## src/rtl/uart_pkg.sv

```systemverilog
// Shared UART definitions: frame bit constants, message-sender FSM states
// and the baud divisor helper used to size serializer counters.
package uart_pkg;

    localparam logic START_BIT = 1'b0;
    localparam logic STOP_BIT  = 1'b1;
    localparam int   DATA_BITS = 8;

    typedef enum logic [1:0] {
        ST_IDLE,
        ST_LOAD,
        ST_SEND,
        ST_GAP
    } msg_state_t;

    function automatic int calc_baud_div(input int clk_freq, input int baud);
        return clk_freq / baud;
    endfunction

endpackage

```

## src/rtl/uart_tx_core.sv

```systemverilog
// 8N1 serializer with a ready/valid input handshake; each bit lasts BAUD_DIV
// clock cycles and tx idles high.
module uart_tx_core
    import uart_pkg::*;
#(
    parameter int BAUD_DIV = 868
) (
    input  logic       clk,
    input  logic       rst,
    input  logic       tx_valid,
    input  logic [7:0] tx_data,
    output logic       tx_ready,
    output logic       tx
);

    localparam int              CW         = (BAUD_DIV > 1) ? $clog2(BAUD_DIV) : 1;
    localparam logic [CW-1:0]   BAUD_LAST  = CW'(BAUD_DIV - 1);
    localparam int              FRAME_BITS = DATA_BITS + 2;
    localparam logic [3:0]      LAST_BIT   = 4'(FRAME_BITS - 1);

    logic                 active;
    logic [CW-1:0]        baud_cnt;
    logic [3:0]           bit_cnt;
    logic [DATA_BITS:0]   shift_reg;

    assign tx_ready = !active;

    // bit_cnt numbers the bit currently on the line: 0 = start, 9 = stop.
    always_ff @(posedge clk or posedge rst) begin
        if (rst) begin
            active    <= 1'b0;
            baud_cnt  <= '0;
            bit_cnt   <= '0;
            shift_reg <= '1;
            tx        <= STOP_BIT;
        end else if (!active) begin
            if (tx_valid) begin
                active    <= 1'b1;
                baud_cnt  <= '0;
                bit_cnt   <= '0;
                shift_reg <= {STOP_BIT, tx_data};
                tx        <= START_BIT;
            end
        end else if (baud_cnt == BAUD_LAST) begin
            baud_cnt <= '0;
            if (bit_cnt == LAST_BIT) begin
                active <= 1'b0;
                tx     <= STOP_BIT;
            end else begin
                bit_cnt   <= bit_cnt + 4'd1;
                tx        <= shift_reg[0];
                shift_reg <= {STOP_BIT, shift_reg[DATA_BITS:1]};
            end
        end else begin
            baud_cnt <= baud_cnt + CW'(1);
        end
    end

endmodule

```

## src/rtl/uart_msg_sender.sv

```systemverilog
// Buffered UART message transmitter: sends msg_len stored characters as 8N1
// frames separated by GAP_CYCLES idle cycles, once or repeating until stop.
module uart_msg_sender
    import uart_pkg::*;
#(
    parameter  int CLK_FREQ   = 100_000_000,
    parameter  int BAUD       = 115200,
    parameter  int DEPTH      = 16,
    parameter  int GAP_CYCLES = 10_000_000,
    parameter  int REPEAT     = 0,
    localparam int AW         = $clog2(DEPTH)
) (
    input  logic          clk,
    input  logic          rst,
    input  logic          wr_en,
    input  logic [AW-1:0] wr_addr,
    input  logic [7:0]    wr_data,
    input  logic [AW:0]   msg_len,
    input  logic          start,
    input  logic          stop,
    output logic          tx,
    output logic          busy,
    output logic          done,
    output logic [AW-1:0] char_idx
);

    localparam int          BAUD_DIV = calc_baud_div(CLK_FREQ, BAUD);
    localparam int          GAP_LAST = (GAP_CYCLES > 0) ? GAP_CYCLES - 1 : 0;
    localparam int          GW       = (GAP_LAST > 0) ? $clog2(GAP_LAST + 1) : 1;
    localparam logic [AW:0] DEPTH_L  = (AW + 1)'(DEPTH);

    logic [7:0]    mem [DEPTH];
    msg_state_t    state, state_next;
    logic [AW:0]   len;
    logic [AW-1:0] idx;
    logic [GW-1:0] gap_cnt;
    logic          stop_flag;
    logic          tx_valid, tx_ready;
    logic [7:0]    tx_data;
    logic          stop_seen, last_char, accept_start, advance, finish_done;

    always_ff @(posedge clk) begin
        if (wr_en) begin
            mem[wr_addr] <= wr_data;
        end
    end

    assign tx_valid = (state == ST_LOAD);
    assign tx_data  = mem[idx];
    assign busy     = (state != ST_IDLE);
    assign char_idx = idx;

    always_ff @(posedge clk or posedge rst) begin
        if (rst) begin
            state <= ST_IDLE;
        end else begin
            state <= state_next;
        end
    end

    // A stop arriving in the same cycle the frame ends counts as seen.
    always_comb begin
        state_next   = state;
        accept_start = 1'b0;
        advance      = 1'b0;
        finish_done  = 1'b0;
        stop_seen    = stop_flag | stop;
        last_char    = ({1'b0, idx} == len - (AW + 1)'(1));
        case (state)
            ST_IDLE: begin
                if (start && msg_len != '0) begin
                    accept_start = 1'b1;
                    state_next   = ST_LOAD;
                end
            end
            ST_LOAD: state_next = ST_SEND;
            ST_SEND: begin
                if (tx_ready) begin
                    if (stop_seen) begin
                        state_next = ST_IDLE;
                    end else if (last_char && REPEAT == 0) begin
                        finish_done = 1'b1;
                        state_next  = ST_IDLE;
                    end else if (GAP_CYCLES == 0) begin
                        advance    = 1'b1;
                        state_next = ST_LOAD;
                    end else begin
                        state_next = ST_GAP;
                    end
                end
            end
            ST_GAP: begin
                if (stop_seen) begin
                    state_next = ST_IDLE;
                end else if (gap_cnt == GW'(GAP_LAST)) begin
                    advance    = 1'b1;
                    state_next = ST_LOAD;
                end
            end
            default: state_next = ST_IDLE;
        endcase
    end

    always_ff @(posedge clk or posedge rst) begin
        if (rst) begin
            len       <= '0;
            idx       <= '0;
            gap_cnt   <= '0;
            stop_flag <= 1'b0;
            done      <= 1'b0;
        end else begin
            done <= finish_done;
            if (accept_start) begin
                len <= (msg_len > DEPTH_L) ? DEPTH_L : msg_len;
                idx <= '0;
            end else if (advance) begin
                idx <= last_char ? '0 : idx + AW'(1);
            end
            if (state == ST_GAP && state_next == ST_GAP) begin
                gap_cnt <= gap_cnt + GW'(1);
            end else begin
                gap_cnt <= '0;
            end
            if (state_next == ST_IDLE) begin
                stop_flag <= 1'b0;
            end else if (state != ST_IDLE && stop) begin
                stop_flag <= 1'b1;
            end
        end
    end

    uart_tx_core #(
        .BAUD_DIV(BAUD_DIV)
    ) u_tx_core (
        .clk      (clk),
        .rst      (rst),
        .tx_valid (tx_valid),
        .tx_data  (tx_data),
        .tx_ready (tx_ready),
        .tx       (tx)
    );

endmodule

```

## config.mk

```make
export PLATFORM = asap7
export DESIGN_NAME = uart_msg_sender
export DESIGN_NICKNAME = d
export VERILOG_FILES = /design/src/rtl/uart_pkg.sv /design/src/rtl/uart_tx_core.sv /design/src/rtl/uart_msg_sender.sv
export SDC_FILE = /design/constraint.sdc
export NUM_CORES = 1
export LEC_CHECK = 0
export BUFFER_PORTS_ARGS = -buffer_cell BUFx2_ASAP7_75t_R
export CAP_MARGIN = 20
export CORE_ASPECT_RATIO = 0.8
export CORE_MARGIN = 3
export CORE_UTILIZATION = 60
export CORNER = BC
export CTS_CLUSTER_SIZE = 28
export DETAILED_ROUTE_END_ITERATION = 6
export PLACE_DENSITY = 0.79
export SLEW_MARGIN = 20
export SYNTH_ARGS = -nofsm -noshare
export SYNTH_HDL_FRONTEND = slang
export SYNTH_SLANG_ARGS = --single-unit
```

## constraint.sdc

```tcl
# times in ps, capacitances in fF
create_clock -name clk -period 590 [get_ports clk]
set_clock_uncertainty 10 [all_clocks]
set_input_delay 29.5 -clock clk [delete_from_list [all_inputs] [get_ports clk]]
set_output_delay 29.5 -clock clk [all_outputs]
set_load 10 [all_outputs]
```

==> results of run 1 <==
[worst reg2reg max path, stage delays in order, from the launching register on]
cell         delay [ps]
DFFASRHQNx1          52
OR5x1                54
NOR2x1               14
AND4x1               38
NOR2x1               58
OA211x2              56
[power by group through the flow]
stage	registers, µW	clock network (µW)	logic (µW)
6_report	746	410	735
5_1_grt	753	429	766
4_1_cts	746	414	730
3_5_place_dp	758	0	717
3_3_place_gp	758	0	713
2_1_floorplan	732	0	672
[routing by layer]
layer | track usage [%] | routed length [µm] | vias to the layer above
M7 | 0 | 0 | -
M6 | 0 | 0 | 0
M5 | 1.818 | 62 | 0
M4 | 1.841 | 333 | 45
M3 | 11.64 | 1113 | 606
M2 | 18.68 | 1076 | 5061
M1 | - | - | 3577
[Yosys cell counts]
library cell  instances
OAI21x1              21
AND2x2               15
XNOR2x2               4
AND4x1               12
AO22x1                3
TIEHIx1               1
OR3x1                48
AND5x1                2
AO221x1               1
BUFx3                 1
DFFASRHQNx1          61
OR2x2                 8
OR5x1                 7
NOR3x1                1
OA211x2              68
BUFx6f                1
AND2x4                1
OAI22x1               7
NAND2x1             158
OR4x1                17
XOR2x2                6
AND3x1               44
AO21x1               89
INVx1               100
XNOR2x1               2
NOR2x1               60
AO32x1                2
OA21x2               90
BUFx2                76
AOI21x1               5
DFFHQNx1            128
[per-stage QoR]
stage / hold slack, ps / cell area [µm²] / cells
floorplan: 23.08 / 138.4 / 1099
global placement: 28.10 / 137.9 / 1149
detailed placement: 27.74 / 137.9 / 1149
CTS: 0.2271 / 146.2 / 1219
global route: 0.4771 / 146.3 / 1220
finish: 2.201 / 146.3 / 1220
[final cells by class]
type,count,area [µm²]
Clock buffer,20,4.316
Tie cell,61,2.668
Clock inverter,12,1.225
Sequential cell,189,60.45
Multi-Input combinational cell,671,65.13
Timing Repair Buffer,71,5.293
Tap cell,96,2.799
Inverter,100,4.389
Fill cell,1089,71.38
[worst paths after layout]
kind                       slack [ps]  cells after the start                      to                   start
setup / recovery                  283                      2             char_idx[2]             char_idx[2]
hold / removal                      2                      3               mem[2][3]              wr_data[3]
setup reg to reg                  303                      5             gap_cnt[14]              gap_cnt[1]
hold reg to reg                    29                      1  u_tx_core.shift_reg[2]  u_tx_core.shift_reg[2]
max in group asynchronous         492                      5            u_tx_core.tx                     rst
min in group asynchronous           2                      5             char_idx[1]                     rst
[cells by family (layout without fill, tap and decap cells)]
group / count (synthesis) / after routing / synth area share, %
simple gates: 373 / 373 / 24.63
compound gates: 286 / 286 / 21.90
flops: 189 / 189 / 44.52
buf+inv: 178 / 203 / 7.474
xor+xnor: 12 / 12 / 1.439
other cells: 1 / 61 / 0.03222
==> flow_metrics.py, run 1 <==
metrics = {
    "clock_tree": {
        "cts_hold_buf": 38,
        "clock-sinks": 189,
        "cts_max_path_buffers": 2,
        "cts_setup_buffers": 0,
        "clk_pin_slew_ps": 17,
        "cts_root_buf": "BUFx4",
        "numCtsBuffers": 17,
        "h-tree-depth": 4,
        "cts_tree": "built",
        "clock_latency_ps": 65,
        "post_cts_resized": 0,
    },
    "floorplan": {
        "die_area_um2": 443.9,
        "ios": 29,
        "initial_core_util_pct": 62.38,
        "die_h_um": 19.45,
        "chipWidth_um": 22.82,
        "num_rows": 48,
        "core_um2": 217.7,
    },
    "power": {
        "sequentialPowerShare_pct": 39.5,
        "max-vdd-ir-drop_uv": 4252,
        "power.density_mw_per_mm2": 12930,
        "internal_power_uw": 1228,
        "p_total_uw": 1891,
        "p_switching_uw": 662.9,
        "power_frac_comb_pct": 38.8,
        "p_sw_share_pct": 35.05,
        "p_clk_share_pct": 21.7,
        "leakagePower_uw": 0.08061,
    },
    "drt": {
        "ant_nets": 0,
        "dr_total_vias": 9289,
        "dr.pass1.iters": 4,
        "viasPerCell": 7.614,
        "wl_um": 2586,
        "drc": 0,
        "first_iter_violations": 268,
        "routedWlPerCell_um": 2.120,
    },
    "timing": {
        "fin_ws_ps": 282.7,
        "timing.fmax_mhz": 3254,
        "drv_slew": 0,
        "setup_viol": 0,
        "hold_viol": 0,
        "relSlewSlack_pct": 54.55,
        "grt_setup_unrepaired": "false",
        "fin_tns_setup_ps": 0,
        "timing.final.crit_period_ps": 307.3,
        "tightest_slew_ps": 145.4,
        "finalCritPeriodShare_pct": 52.09,
    },
    "cells_and_area": {
        "layout_commonest_cell": "NAND2x1",
        "area_growth_pct": 7.732,
        "finish.utilization_pct": 67.20,
        "largest_reg_flops": 128,
        "layout_common_cells": "158 x NAND2x1, 128 x DFFHQNx1, 99 x INVx1, 90 x OA21x2, 89 x AO21x1",
        "top_regs": "mem x128, gap_cnt x24, u_tx_core.baud_cnt x10",
        "diodes": 0,
        "top_register": "mem",
        "drive_gt1_share_pct": 26.33,
        "nNetsFinal": 1133,
    },
    "global_route": {
        "grt_pass1_wl_um": 4087,
        "grt_pass1_vias": 7886,
        "grt_use_total_pct": 6.943,
        "overflow": 0,
        "grt_max_degree": 78,
    },
    "critical_path": {
        "cp-end-kind": "primary output",
        "required_ps": 551,
        "cp_max_fo": 20,
        "critPathSlowestCell": "DFFASRHQNx1",
        "arrival_ps": 268,
        "crit_type": "flip-flop to primary output",
        "crit_family": "buffers and inverters",
        "cpPeakStageDelay_ps": 89,
        "path_cells": "INVx1 -> BUFx2",
        "worstSetupStartpointType": "flip-flop",
        "critPathBufInv": 2,
    },
    "outcome": {
        "status": "complete, no violations",
    },
    "job": {
        "cap_viol_max_count": 0,
    },
    "synthesis": {
        "synth_cells": 1039,
        "synth_top_area_share_pct": 27.49,
        "synth_seq_cells": 189,
        "seq_area_frac_synth_pct": 44.52,
        "synth.largest_area_cell": "DFFHQNx1",
        "yosys_warnings": 1,
        "ys_top_cells_by_area": "DFFHQNx1 27%, DFFASRHQNx1 17%, NAND2x1 10%, OA21x2 6.8%, OA211x2 5.8%",
        "syn_area_per_cell_um2": 0.1307,
        "synth_cell_types": 31,
        "syn-cell-area_um2": 135.8,
    },
    "place": {
        "hpwl_um": 1711,
        "port_buffers": 28,
        "gp_congestion": 0.5548,
        "post-place-ws_ps": 306.1,
    },
    "min_path": {
        "hold_class": "primary input to flip-flop",
    },
}
Note: power is estimated with default switching activity, not from simulation.
==> inputs of run 2 (changes only) <==
Clock period 590 ps to 293 ps, I/O delays scaled along.
==> run 2 against run 1 <==
Non-clock buffer count is 32 higher. Highest routed layer unchanged. Flip-flop and latch count stayed put. Largest cell class unchanged. Via count grew 1.3%. Sequential power rose by 98%. Global-route usage increased by 0.072 points. Critical endpoint is now gap_cnt[23]. Die area did not move. Critical path type is now flip-flop to flip-flop. Combinational power grew 110%. First-iteration DRC count down 20%. Worst hold slack got worse by 1.5 ps.
==> flow_metrics.py, run 2 (synthesis results as in run 1) <==
metrics = {
    "clock_tree": {
        "numCtsBuffers": 17,
        "cts_root_buf": "BUFx4",
        "clock-sinks": 189,
        "clk_pin_slew_ps": 15,
        "post_cts_resized": 0,
        "cts_max_path_buffers": 2,
        "cts_tree": "built",
        "h-tree-depth": 4,
        "clock_latency_ps": 66,
    },
    "global_route": {
        "overflow": 0,
        "grt_pass1_wl_um": 4150,
        "grt_use_total_pct": 7.015,
        "grt_max_degree": 80,
        "grt_pass1_vias": 8173,
    },
    "timing": {
        "grt_setup_unrepaired": "false",
        "fin_tns_setup_ps": 0,
        "tightest_slew_ps": 119.7,
        "drv_slew": 0,
        "fin_ws_ps": 32.72,
        "finalCritPeriodShare_pct": 88.83,
        "hold_viol": 0,
        "timing.final.crit_period_ps": 260.3,
        "timing.fmax_mhz": 3842,
        "relSlewSlack_pct": 62.59,
        "whs_ps": 0.7276,
        "setup_viol": 0,
    },
    "critical_path": {
        "crit_type": "flip-flop to flip-flop",
        "endpoint": "gap_cnt[23]",
        "timing.reg2reg.setup_slack_ps": 33,
        "worstSetupStartpointType": "flip-flop",
        "critPathLaunch": "gap_cnt[0]",
        "r2r-start": "gap_cnt[0]",
        "cp_max_fo": 8,
        "cpMostUsedCell": "OR5x1",
        "critPathSlowestCell": "DFFASRHQNx1",
        "regToRegEndpoint": "gap_cnt[23]",
        "required_ps": 332,
        "rr_worst_depth": 6,
        "path_cells": "OR5x1 -> OR5x1 -> OR2x2 -> OR4x1 -> XNOR2x1 -> AND2x4",
        "cp-end-kind": "flip-flop",
        "cpPeakStageDelay_ps": 54,
        "arrival_ps": 299,
    },
    "place": {
        "hpwl_um": 1699,
        "gp_congestion": 0.5561,
        "port_buffers": 28,
        "post-place-ws_ps": 39.43,
    },
    "floorplan": {
        "core_um2": 217.7,
        "ios": 29,
        "initial_core_util_pct": 62.38,
        "chipWidth_um": 22.82,
        "die_area_um2": 443.9,
        "num_rows": 48,
        "die_h_um": 19.45,
    },
    "drt": {
        "wl_um": 2608,
        "dr_total_vias": 9411,
        "wl_m4_um": 311,
        "routedWlPerCell_um": 2.083,
        "m3_length_um": 1166,
        "dr.pass1.iters": 4,
        "highest_layer": "M5",
        "drc": 0,
        "ant_nets": 0,
        "first_iter_violations": 214,
        "wl_m2_um": 1085,
        "viasPerCell": 7.517,
    },
    "power": {
        "leakagePower_uw": 0.08400,
        "max-vdd-ir-drop_uv": 9920,
        "power.density_mw_per_mm2": 26270,
    },
    "cells_and_area": {
        "nNetsFinal": 1165,
        "layout_commonest_cell": "NAND2x1",
        "top_register": "mem",
        "top_regs": "mem x128, gap_cnt x24, u_tx_core.baud_cnt x10",
        "diodes": 0,
        "area_growth_pct": 10.39,
        "layout_common_cells": "158 x NAND2x1, 128 x DFFHQNx1, 99 x INVx1, 92 x BUFx2, 90 x OA21x2",
        "largest_reg_flops": 128,
        "drive_gt1_share_pct": 28.37,
    },
    "outcome": {
        "status": "complete, no violations",
    },
    "min_path": {
        "holdPathStages": 4,
        "hold_class": "primary input to flip-flop",
        "hold_start": "wr_data[3]",
    },
    "job": {
        "cap_viol_max_count": 0,
    },
}
-- run 2: changes by cell type in the layout (fill, tap and decap cells not counted) --
cell    before  now
BUFx2       68   92
BUFx24       2    5
BUFx3        3   11
BUFx4f       0    1
INVx2        4    2
INVx3        3    2
INVx5        5    2
INVx6        0    2
-- run 2: layer usage --
layer | vias to the layer above | GRT usage (%)
M1 | 3642 | -
M2 | 5183 | 17.95
M3 | 540 | 12.56
M4 | 46 | 2.288
M5 | 0 | 1.384
M6 | 0 | 0
M7 | - | 0
-- run 2: critical path, delay by kind of cell, from the launching register on --
| kind | cells | cell delay (ps) |
|---|---|---|
| xor+xnor | 1 | 12 |
| flops | 1 | 54 |
| simple gates | 5 | 167 |
-- run 2: through the flow --
step	instances	power, µW	area, µm²	util, %
finish	1252	3937	149.9	68.86
global route	1252	4045	149.9	68.86
CTS	1250	3933	149.7	68.80
detailed placement	1158	2986	139.0	63.87
global placement	1158	2972	139.0	63.87
floorplan	1099	2827	138.4	-
-- run 2: cell type report --
| cell class | instances | area, µm² |
|---|---|---|
| fill | 1097 | 67.77 |
| clock buffer | 24 | 5.380 |
| inverter | 100 | 4.389 |
| tie | 61 | 2.668 |
| sequential | 189 | 60.45 |
| multi-input combinational | 671 | 65.13 |
| tap | 96 | 2.799 |
| clock inverter | 8 | 0.9623 |
| timing repair buffer | 103 | 8.106 |
-- run 2: worst min-delay path by stage --
stage	end	slack, ps
global placement	len[4]	26
CTS	mem[10][1]	0.1
finish	mem[10][3]	0.7
detailed placement	len[1]	27
global route	mem[0][3]	1
floorplan	mem[11][1]	8
-- run 2: what timing repair did --
item	in CTS	in global routing
endpoints found under the setup margin	0	0
hold buffers	60	2
setup buffers	0	0
endpoints found under the hold margin	174	3
-- run 2: power breakdown --
part,total (µW),internal [µW],switching [µW]
Clock,924,539,385
Sequential,1480,1270,215
Combinational,1530,793,738
==> inputs of run 3 (changes only) <==
Settings changed: CORE_ASPECT_RATIO 0.8 to unset.
==> run 3 against run 2 <==
Core utilization is 0.41 points higher. Critical path depth stayed put. Non-clock buffer count is 10 higher. Flip-flop and latch count stayed put. Register-to-register slack worse by 7 ps. Count of clock-buffer cells in the layout is 4 lower. Worst hold slack better by 1.4 ps. Combinational power hardly changed. Cell count is 1.8% higher.
==> flow_metrics.py, run 3 (synthesis results as in run 1) <==
metrics = {
    "outcome": {
        "status": "complete, no violations",
    },
    "floorplan": {
        "die_h_um": 21.04,
        "ios": 29,
        "chipWidth_um": 21.04,
        "initial_core_util_pct": 62.03,
        "num_rows": 54,
        "die_area_um2": 442.8,
        "core_um2": 218.9,
    },
    "critical_path": {
        "cpPeakStageDelay_ps": 53,
        "required_ps": 332,
        "cp_max_fo": 8,
        "crit_type": "flip-flop to flip-flop",
        "arrival_ps": 306,
        "critPathBufInv": 0,
        "rr_worst_depth": 6,
        "crit_family": "simple AND/OR/NAND/NOR gates",
        "path_cells": "OR5x1 -> OR5x1 -> OR2x2 -> OR4x1 -> XNOR2x1 -> AND2x4",
        "cp-end-kind": "flip-flop",
        "critPathSlowestCell": "OR5x1",
        "worstSetupStartpointType": "flip-flop",
        "worst-path-stages": 6,
        "cpMostUsedCell": "OR5x1",
    },
    "cells_and_area": {
        "top_regs": "mem x128, gap_cnt x24, u_tx_core.baud_cnt x10",
        "area_growth_pct": 11.67,
        "layout_common_cells": "158 x NAND2x1, 128 x DFFHQNx1, 99 x INVx1, 98 x BUFx2, 90 x OA21x2",
        "nNetsFinal": 1175,
        "largest_reg_flops": 128,
        "layout_commonest_cell": "NAND2x1",
        "fin_area_um2": 151.6,
        "drive_gt1_share_pct": 28.99,
        "top_register": "mem",
        "stdcell_count": 1274,
        "fillCellCount": 1083,
        "finish.utilization_pct": 69.27,
        "diodes": 0,
    },
    "timing": {
        "setup_viol": 0,
        "finalCritPeriodShare_pct": 91.37,
        "timing.fmax_mhz": 3735,
        "fin_tns_setup_ps": 0,
        "timing.final.crit_period_ps": 267.7,
        "whs_ps": 2.161,
        "relSlewSlack_pct": 49.52,
        "grt_setup_unrepaired": "false",
        "drv_slew": 0,
        "hold_viol": 0,
        "tightest_slew_ps": 161.6,
    },
    "drt": {
        "dr_total_vias": 9340,
        "routedWlPerCell_um": 2.028,
        "drc": 0,
        "viasPerCell": 7.331,
        "ant_nets": 0,
        "first_iter_violations": 294,
        "wl_um": 2584,
        "dr.pass1.iters": 4,
    },
    "global_route": {
        "m2_usage_pct": 16.15,
        "use_m3_pct": 14.74,
        "grt_util_m4_pct": 1.645,
        "top_usage_layer": "M2",
        "grt_use_total_pct": 7.010,
        "grt_pass1_wl_um": 4117,
        "grt_pass1_vias": 8318,
        "grt_max_degree": 104,
        "overflow": 0,
    },
    "clock_tree": {
        "clock_latency_ps": 66,
        "numCtsBuffers": 17,
        "cts_root_buf": "BUFx4",
        "clock-sinks": 189,
        "cts_setup_buffers": 0,
        "h-tree-depth": 4,
        "cts_tree": "built",
        "cts_max_path_buffers": 2,
        "clk_pin_slew_ps": 17,
    },
    "min_path": {
        "hold_class": "primary input to flip-flop",
        "holdPathStages": 3,
    },
    "power": {
        "leakagePower_uw": 0.08420,
        "max-vdd-ir-drop_uv": 10350,
        "power.density_mw_per_mm2": 25730,
    },
    "place": {
        "dpl_cell_area_um2": 139.5,
        "hpwl_um": 1654,
        "port_buffers": 28,
        "post-place-cells": 1172,
        "gp_congestion": 0.5495,
    },
    "job": {
        "cap_viol_max_count": 0,
    },
}
## run 3: changes by cell type in the layout (fill, tap and decap cells not counted), sizes merged
cell | before | now
INV | 107 | 106
CKINVDC | 1 | 6
BUF | 127 | 133
## run 3: cell type report
type,instances,area (µm²),share of cell area [%]
multi-input cells,671,65.13,42.96
flip-flops and latches,189,60.45,39.87
repair buffers,113,8.865,5.847
inverters,100,4.389,2.895
clock buffers,20,4.359,2.875
well taps,108,3.149,2.077
tie cells,61,2.668,1.760
clock inverters,12,2.610,1.721
## run 3: path summary, 6_finish.rpt
check | to | startpoint | slack (ps)
max | gap_cnt[23] | gap_cnt[1] | 25
min in group asynchronous | gap_cnt[9] | rst | 9
min reg2reg | u_tx_core.shift_reg[3] | u_tx_core.shift_reg[3] | 28
max reg2reg | gap_cnt[23] | gap_cnt[1] | 25
min | mem[3][6] | wr_addr[1] | 2
max in group asynchronous | u_tx_core.shift_reg[3] | rst | 190
## run 3: power breakdown
group | switching [µW] | internal, µW
combinational | 737 | 806
clock | 423 | 458
sequential | 211 | 1270
## run 3: per-layer routing
layer  wire length, µm  vias to the layer above
M4                 198                       31
M2                1024                     5175
M5                  30                        0
M6                   0                        0
M7                   0                        -
M1                   -                     3661
M3                1331                      473
## run 3: stage by stage
stage / power [µW] / setup WS (ps)
floorplan: 2827 / 38.85
global route: 4005 / 18.67
CTS: 3895 / 26.87
global placement: 2975 / 34.15
finish: 3901 / 25.29
detailed placement: 2985 / 32.33
## run 3: worst register-to-register path, stage by stage, from the launching register on
cell,delay [ps]
DFFASRHQNx1,52
OR5x1,54
OR5x1,44
OR2x2,30
OR4x1,35
XNOR2x1,12
AND2x4,15
## run 3: timing repair
action | 4_1_cts | 5_1_grt
endpoints found under the hold margin | 183 | 0
gates resized for setup | 0 | 0
hold buffers | 70 | 0
